===== config.mk =====
export PLATFORM = ihp-sg13g2
export DESIGN_NAME = serial_bit_tx
export DESIGN_NICKNAME = d
export VERILOG_FILES = /design/src/rtl/serial_bit_tx_pkg.sv /design/src/rtl/serial_bit_tx.sv
export SDC_FILE = /design/constraint.sdc
export NUM_CORES = 1
export LEC_CHECK = 0
export BUFFER_PORTS_ARGS = -buffer_cell sg13g2_buf_2
export CORE_MARGIN = 17
export CORE_UTILIZATION = 29
export CTS_CLUSTER_SIZE = 6
export DETAILED_ROUTE_END_ITERATION = 8
export GPL_ROUTABILITY_DRIVEN = 1
export SLEW_MARGIN = 20
export SYNTH_ARGS = -nofsm -noshare
export SYNTH_HDL_FRONTEND = slang
export SYNTH_SLANG_ARGS = --single-unit

===== constraint.sdc =====
create_clock -name clk -period 1.9 [get_ports clk]
set_input_delay 0.19 -clock clk [delete_from_list [all_inputs] [get_ports clk]]
set_output_delay 0.19 -clock clk [all_outputs]
set_load 0.02 [all_outputs]

===== src/rtl/serial_bit_tx_pkg.sv =====
// Shared types and defaults for the serial bit transmitter.
package tx_pkg;

  typedef enum logic [1:0] {
    IDLE  = 2'd0,
    SHIFT = 2'd1,
    GAP   = 2'd2
  } tx_state_e;

  localparam int DEFAULT_WIDTH = 16;

endpackage


===== src/rtl/serial_bit_tx.sv =====
// Parallel-to-serial transmitter: sends In_Word[In_Len:0] MSB-first, one bit per
// clock, with an optional idle gap after each word.
//
// state | meaning
// IDLE  | ready for a word, line parked at IDLE_LVL
// SHIFT | payload bits on Out_Data, Done on bit 0
// GAP   | GAP_CYCLES idle cycles before accepting again
module serial_bit_tx
  import tx_pkg::*;
#(
  parameter int   WIDTH      = DEFAULT_WIDTH,
  parameter logic IDLE_LVL   = 1'b0,
  parameter int   GAP_CYCLES = 1
) (
  input  logic                     clk,
  input  logic                     rst,
  input  logic                     In_Valid,
  output logic                     In_Ready,
  input  logic [WIDTH-1:0]         In_Word,
  input  logic [$clog2(WIDTH)-1:0] In_Len,
  output logic                     Out_Data,
  output logic                     Out_Valid,
  output logic                     Done
);

  localparam int CW = $clog2(WIDTH);
  localparam int GW = (GAP_CYCLES > 1) ? $clog2(GAP_CYCLES) : 1;
  localparam logic [GW-1:0] GAP_LOAD = (GAP_CYCLES > 0) ? GW'(GAP_CYCLES - 1) : '0;

  tx_state_e      state_q;
  logic [WIDTH-1:0] sr_q;
  logic [CW-1:0]  cnt_q;
  logic [GW-1:0]  gap_q;
  logic           ready_q;
  logic           valid_q;
  logic           data_q;
  logic           done_q;

  // Left-align the word so the shift register always emits from its MSB;
  // bits above In_Len fall off the top and are never sent.
  logic [WIDTH-1:0] sr_load_d;
  assign sr_load_d = In_Word << (CW'(WIDTH - 1) - In_Len);

  always_ff @(posedge clk or negedge rst) begin
    if (!rst) begin
      state_q <= IDLE;
      sr_q    <= '0;
      cnt_q   <= '0;
      gap_q   <= '0;
      ready_q <= 1'b0;
      valid_q <= 1'b0;
      data_q  <= IDLE_LVL;
      done_q  <= 1'b0;
    end else begin
      case (state_q)
        IDLE: begin
          ready_q <= 1'b1;
          valid_q <= 1'b0;
          done_q  <= 1'b0;
          data_q  <= IDLE_LVL;
          if (In_Valid && ready_q) begin
            state_q <= SHIFT;
            ready_q <= 1'b0;
            valid_q <= 1'b1;
            data_q  <= sr_load_d[WIDTH-1];
            done_q  <= (In_Len == '0);
            sr_q    <= sr_load_d << 1;
            cnt_q   <= In_Len;
          end
        end
        SHIFT: begin
          if (cnt_q == '0) begin
            valid_q <= 1'b0;
            done_q  <= 1'b0;
            data_q  <= IDLE_LVL;
            sr_q    <= '0;
            if (GAP_CYCLES == 0) begin
              state_q <= IDLE;
              ready_q <= 1'b1;
            end else begin
              state_q <= GAP;
              gap_q   <= GAP_LOAD;
            end
          end else begin
            cnt_q  <= cnt_q - CW'(1);
            data_q <= sr_q[WIDTH-1];
            done_q <= (cnt_q == CW'(1));
            sr_q   <= sr_q << 1;
          end
        end
        GAP: begin
          if (gap_q == '0) begin
            state_q <= IDLE;
            ready_q <= 1'b1;
          end else begin
            gap_q <= gap_q - GW'(1);
          end
        end
        default: state_q <= IDLE;
      endcase
    end
  end

  assign In_Ready  = ready_q;
  assign Out_Valid = valid_q;
  assign Out_Data  = data_q;
  assign Done      = done_q;

endmodule


==> impl_metrics.sql <==
INSERT INTO impl_metrics (metric_group, metric, value, unit) VALUES
('run_status', 'run_status', 'finished clean', ''),
('routing', 'drtAntennaViolNets', '0', ''),
('timing', 'worst-slew-pin-transition', '0.259', 'ns'),
('job', 'maxCapViolCount', '0', ''),
('synthesis', 'post_synth_main_area_contributors', 'sg13g2_dfrbpq_1 35%, sg13g2_mux4_1 18%, sg13g2_mux2_1 8.4%', ''),
('routing', 'wirelength', '6470', 'um'),
('critical_path', 'regToRegSetupSlack', '0.59', 'ns'),
('critical_path', 'cp-start-kind', 'flip-flop', ''),
('clock_network', 'cts_buffer_depth', '2', ''),
('global_route', 'grt_antenna_before_repair', '0', ''),
('timing', 'postLayoutSetupSlackWorst', '0.590', 'ns'),
('synthesis', 'synthMostInstantiatedCell', 'sg13g2_dfrbpq_1', ''),
('floorplanning', 'die_w', '143', 'um'),
('timing', 'whs', '0.204', 'ns'),
('critical_path', 'regToRegEndpoint', 'sr_q[2]$_DFFE_PN0P_', ''),
('clock_network', 'cts_resized', '0', ''),
('synthesis', 'postSynthAreaPerCell', '18.5', 'sq um'),
('timing', 'slew_violations', '0', ''),
('clock_network', 'worst_skew_pair.late_latency', '0.20', 'ns'),
('cells_and_area', 'post_route_cells_drive_above_1_share', '17.3', '%'),
('global_route', 'grt_pass1_vias', '1684', ''),
('timing', 'final-setup-viol-count', '0', ''),
('cells_and_area', 'num-nets-final', '248', ''),
('floorplanning', 'floorplan.die_area', '0.0205', 'sq mm'),
('routing', 'dr.pass1.iters', '4', ''),
('cells_and_area', 'final_core_utilization', '31.9', '%'),
('synthesis', 'synth_cells', '187', ''),
('critical_path', 'critPathMaxFanout', '8', ''),
('floorplanning', 'num_io_pins', '27', ''),
('pwr', 'power.ir.vdd_worst', '0.00608', 'V'),
('worst_hold_path', 'worst_hold_path_type', 'in -> async', ''),
('clock_network', 'postCtsSetupRepairBufs', '0', ''),
('routing', 'drt_drc_violations_left', '0', ''),
('floorplanning', 'core.rowCount', '28', ''),
('global_route', 'grt_start_max_net_pins', '9', ''),
('synthesis', 'synth.net_count', '210', ''),
('pwr', 'power_per_cell_area', '551', 'mW/mm^2'),
('timing', 'relSlewSlack', '89.7', '%'),
('routing', 'route.vias.total', '1599', ''),
('timing', 'rsz0062_at_grt', 'no', ''),
('clock_network', 'cts_tree', 'done', ''),
('critical_path', 'worst_setup_path_end_kind', 'flip-flop', ''),
('timing', 'number_of_max_fanout_violations_in_the_final_report', '0', ''),
('routing', 'routedWlPerCell', '28.6', 'um'),
('clock_network', 'post_cts_hold_buffer_count', '0', ''),
('place', 'count_of_buffers_from_port_buffering', '26', ''),
('clock_network', 'htree_num_levels', '2', ''),
('place', 'place_hpwl', '5120', 'um'),
('critical_path', 'setup.worst_path.class', 'reg -> reg', ''),
('critical_path', 'timing.rr.start', 'state_q[1]$_DFFE_PN0P_', ''),
('critical_path', 'ff2ff_path_depth', '7', ''),
('floorplanning', 'die_boundary_height', '143', 'um'),
('floorplanning', 'tapcell.inserted', '0', ''),
('cells_and_area', 'antenna_diodes', '0', ''),
('global_route', 'gr-usage-all-layers', '4.49', '%'),
('timing', 'skew_final', '0.00824', 'ns'),
('critical_path', 'arrival', '1.38', 'ns'),
('synthesis', 'share_of_yosys_cell_area_claimed_by_the_top_area_cell_type', '35.3', '%'),
('clock_network', 'path_clk_slew', '0.05', 'ns'),
('timing', 'period_needed', '1.31', 'ns'),
('place', 'postPlaceCellArea', '0.00359', 'sq mm'),
('pwr', 'power.leakage', '504', 'nW'),
('cells_and_area', 'layout_stage_area_growth_over_the_synthesis_result', '6.07', '%'),
('place', 'place_worst_setup_slack', '0.557', 'ns'),
('place', 'dpl.cell_count', '218', ''),
('place', 'gp_congestion', '0.533', ''),
('pwr', 'total_power', '2.03', 'mW'),
('global_route', 'grt_remaining_overflow', '0', ''),
('floorplanning', 'design.core.area', '0.0115', 'sq mm'),
('timing', 'achievable-frequency', '0.763', 'GHz'),
('clock_network', 'clockRootBuffer', 'sg13g2_buf_4', '');
-- power by group --
part,switching [mW],internal (mW)
sequential,0.0980,1.01
clock,0.116,0.102
combinational,0.401,0.298
-- worst max-delay path, stage by stage (launching register included) --
cell,delay (ns)
sg13g2_dfrbpq_1,0.20
sg13g2_buf_1,0.15
sg13g2_nand2b_2,0.21
sg13g2_nor2_2,0.11
sg13g2_buf_1,0.17
sg13g2_buf_1,0.20
sg13g2_a22oi_1,0.10
sg13g2_o21ai_1,0.05
-- registers in the layout (all words and copies together), names as in the netlist --
register / flops
Out_Valid: 1
sr_q: 15
In_Ready: 1
Out_Data: 1
Done: 1
state_q: 2
cnt_q: 4
-- cell usage in the layout, fill, tap and decap left out, types with 7 or more instances in the layout --
master	instances
sg13g2_o21ai_1	13
sg13g2_buf_2	28
sg13g2_a22oi_1	16
sg13g2_mux4_1	16
sg13g2_inv_1	19
sg13g2_nor3_1	7
sg13g2_buf_1	17
sg13g2_nand2_1	16
sg13g2_a221oi_1	8
sg13g2_dfrbpq_1	25
sg13g2_mux2_1	16
sg13g2_a21oi_1	8
-- cell families after synthesis --
kind of cell,Yosys count,share of synthesized area (%)
mux,32,26.0
compound gates,46,14.2
buf+inv,30,9.90
flops,25,35.3
xor+xnor,1,0.419
simple gates,53,14.1
-- final cells by class --
| type | count | area, sq um |
|---|---|---|
| fillers | 772 | 7860 |
| multi-input cells | 132 | 1900 |
| flip-flops and latches | 25 | 1220 |
| repair buffers | 45 | 377 |
| inverters | 16 | 87.1 |
| clock buffers | 5 | 72.6 |
| clock inverters | 3 | 16.3 |
-- routing by layer --
metal	up-vias	global-route usage, %	wire length, um
Metal1	816	-	-
Metal2	742	9.86	2870
Metal3	41	8.23	3400
Metal4	0	0	194
Metal5	-	0	0
-- worst max-delay path by stage --
stage / start / slack [ns] / endpoint
after CTS: state_q[1]$_DFFE_PN0P_ / 0.58 / sr_q[2]$_DFFE_PN0P_
after global placement: In_Len[1] / 0.58 / sr_q[15]$_DFFE_PN0P_
after floorplan: In_Ready$_DFFE_PN0P_ / 0.93 / cnt_q[0]$_DFFE_PN0P_
after detailed placement: In_Len[1] / 0.56 / Out_Data$_DFFE_PN0P_
after global routing: state_q[1]$_DFFE_PN0P_ / 0.49 / sr_q[2]$_DFFE_PN0P_
final: state_q[1]$_DFFE_PN0P_ / 0.59 / sr_q[2]$_DFFE_PN0P_
(Power assumes the default switching activity.)
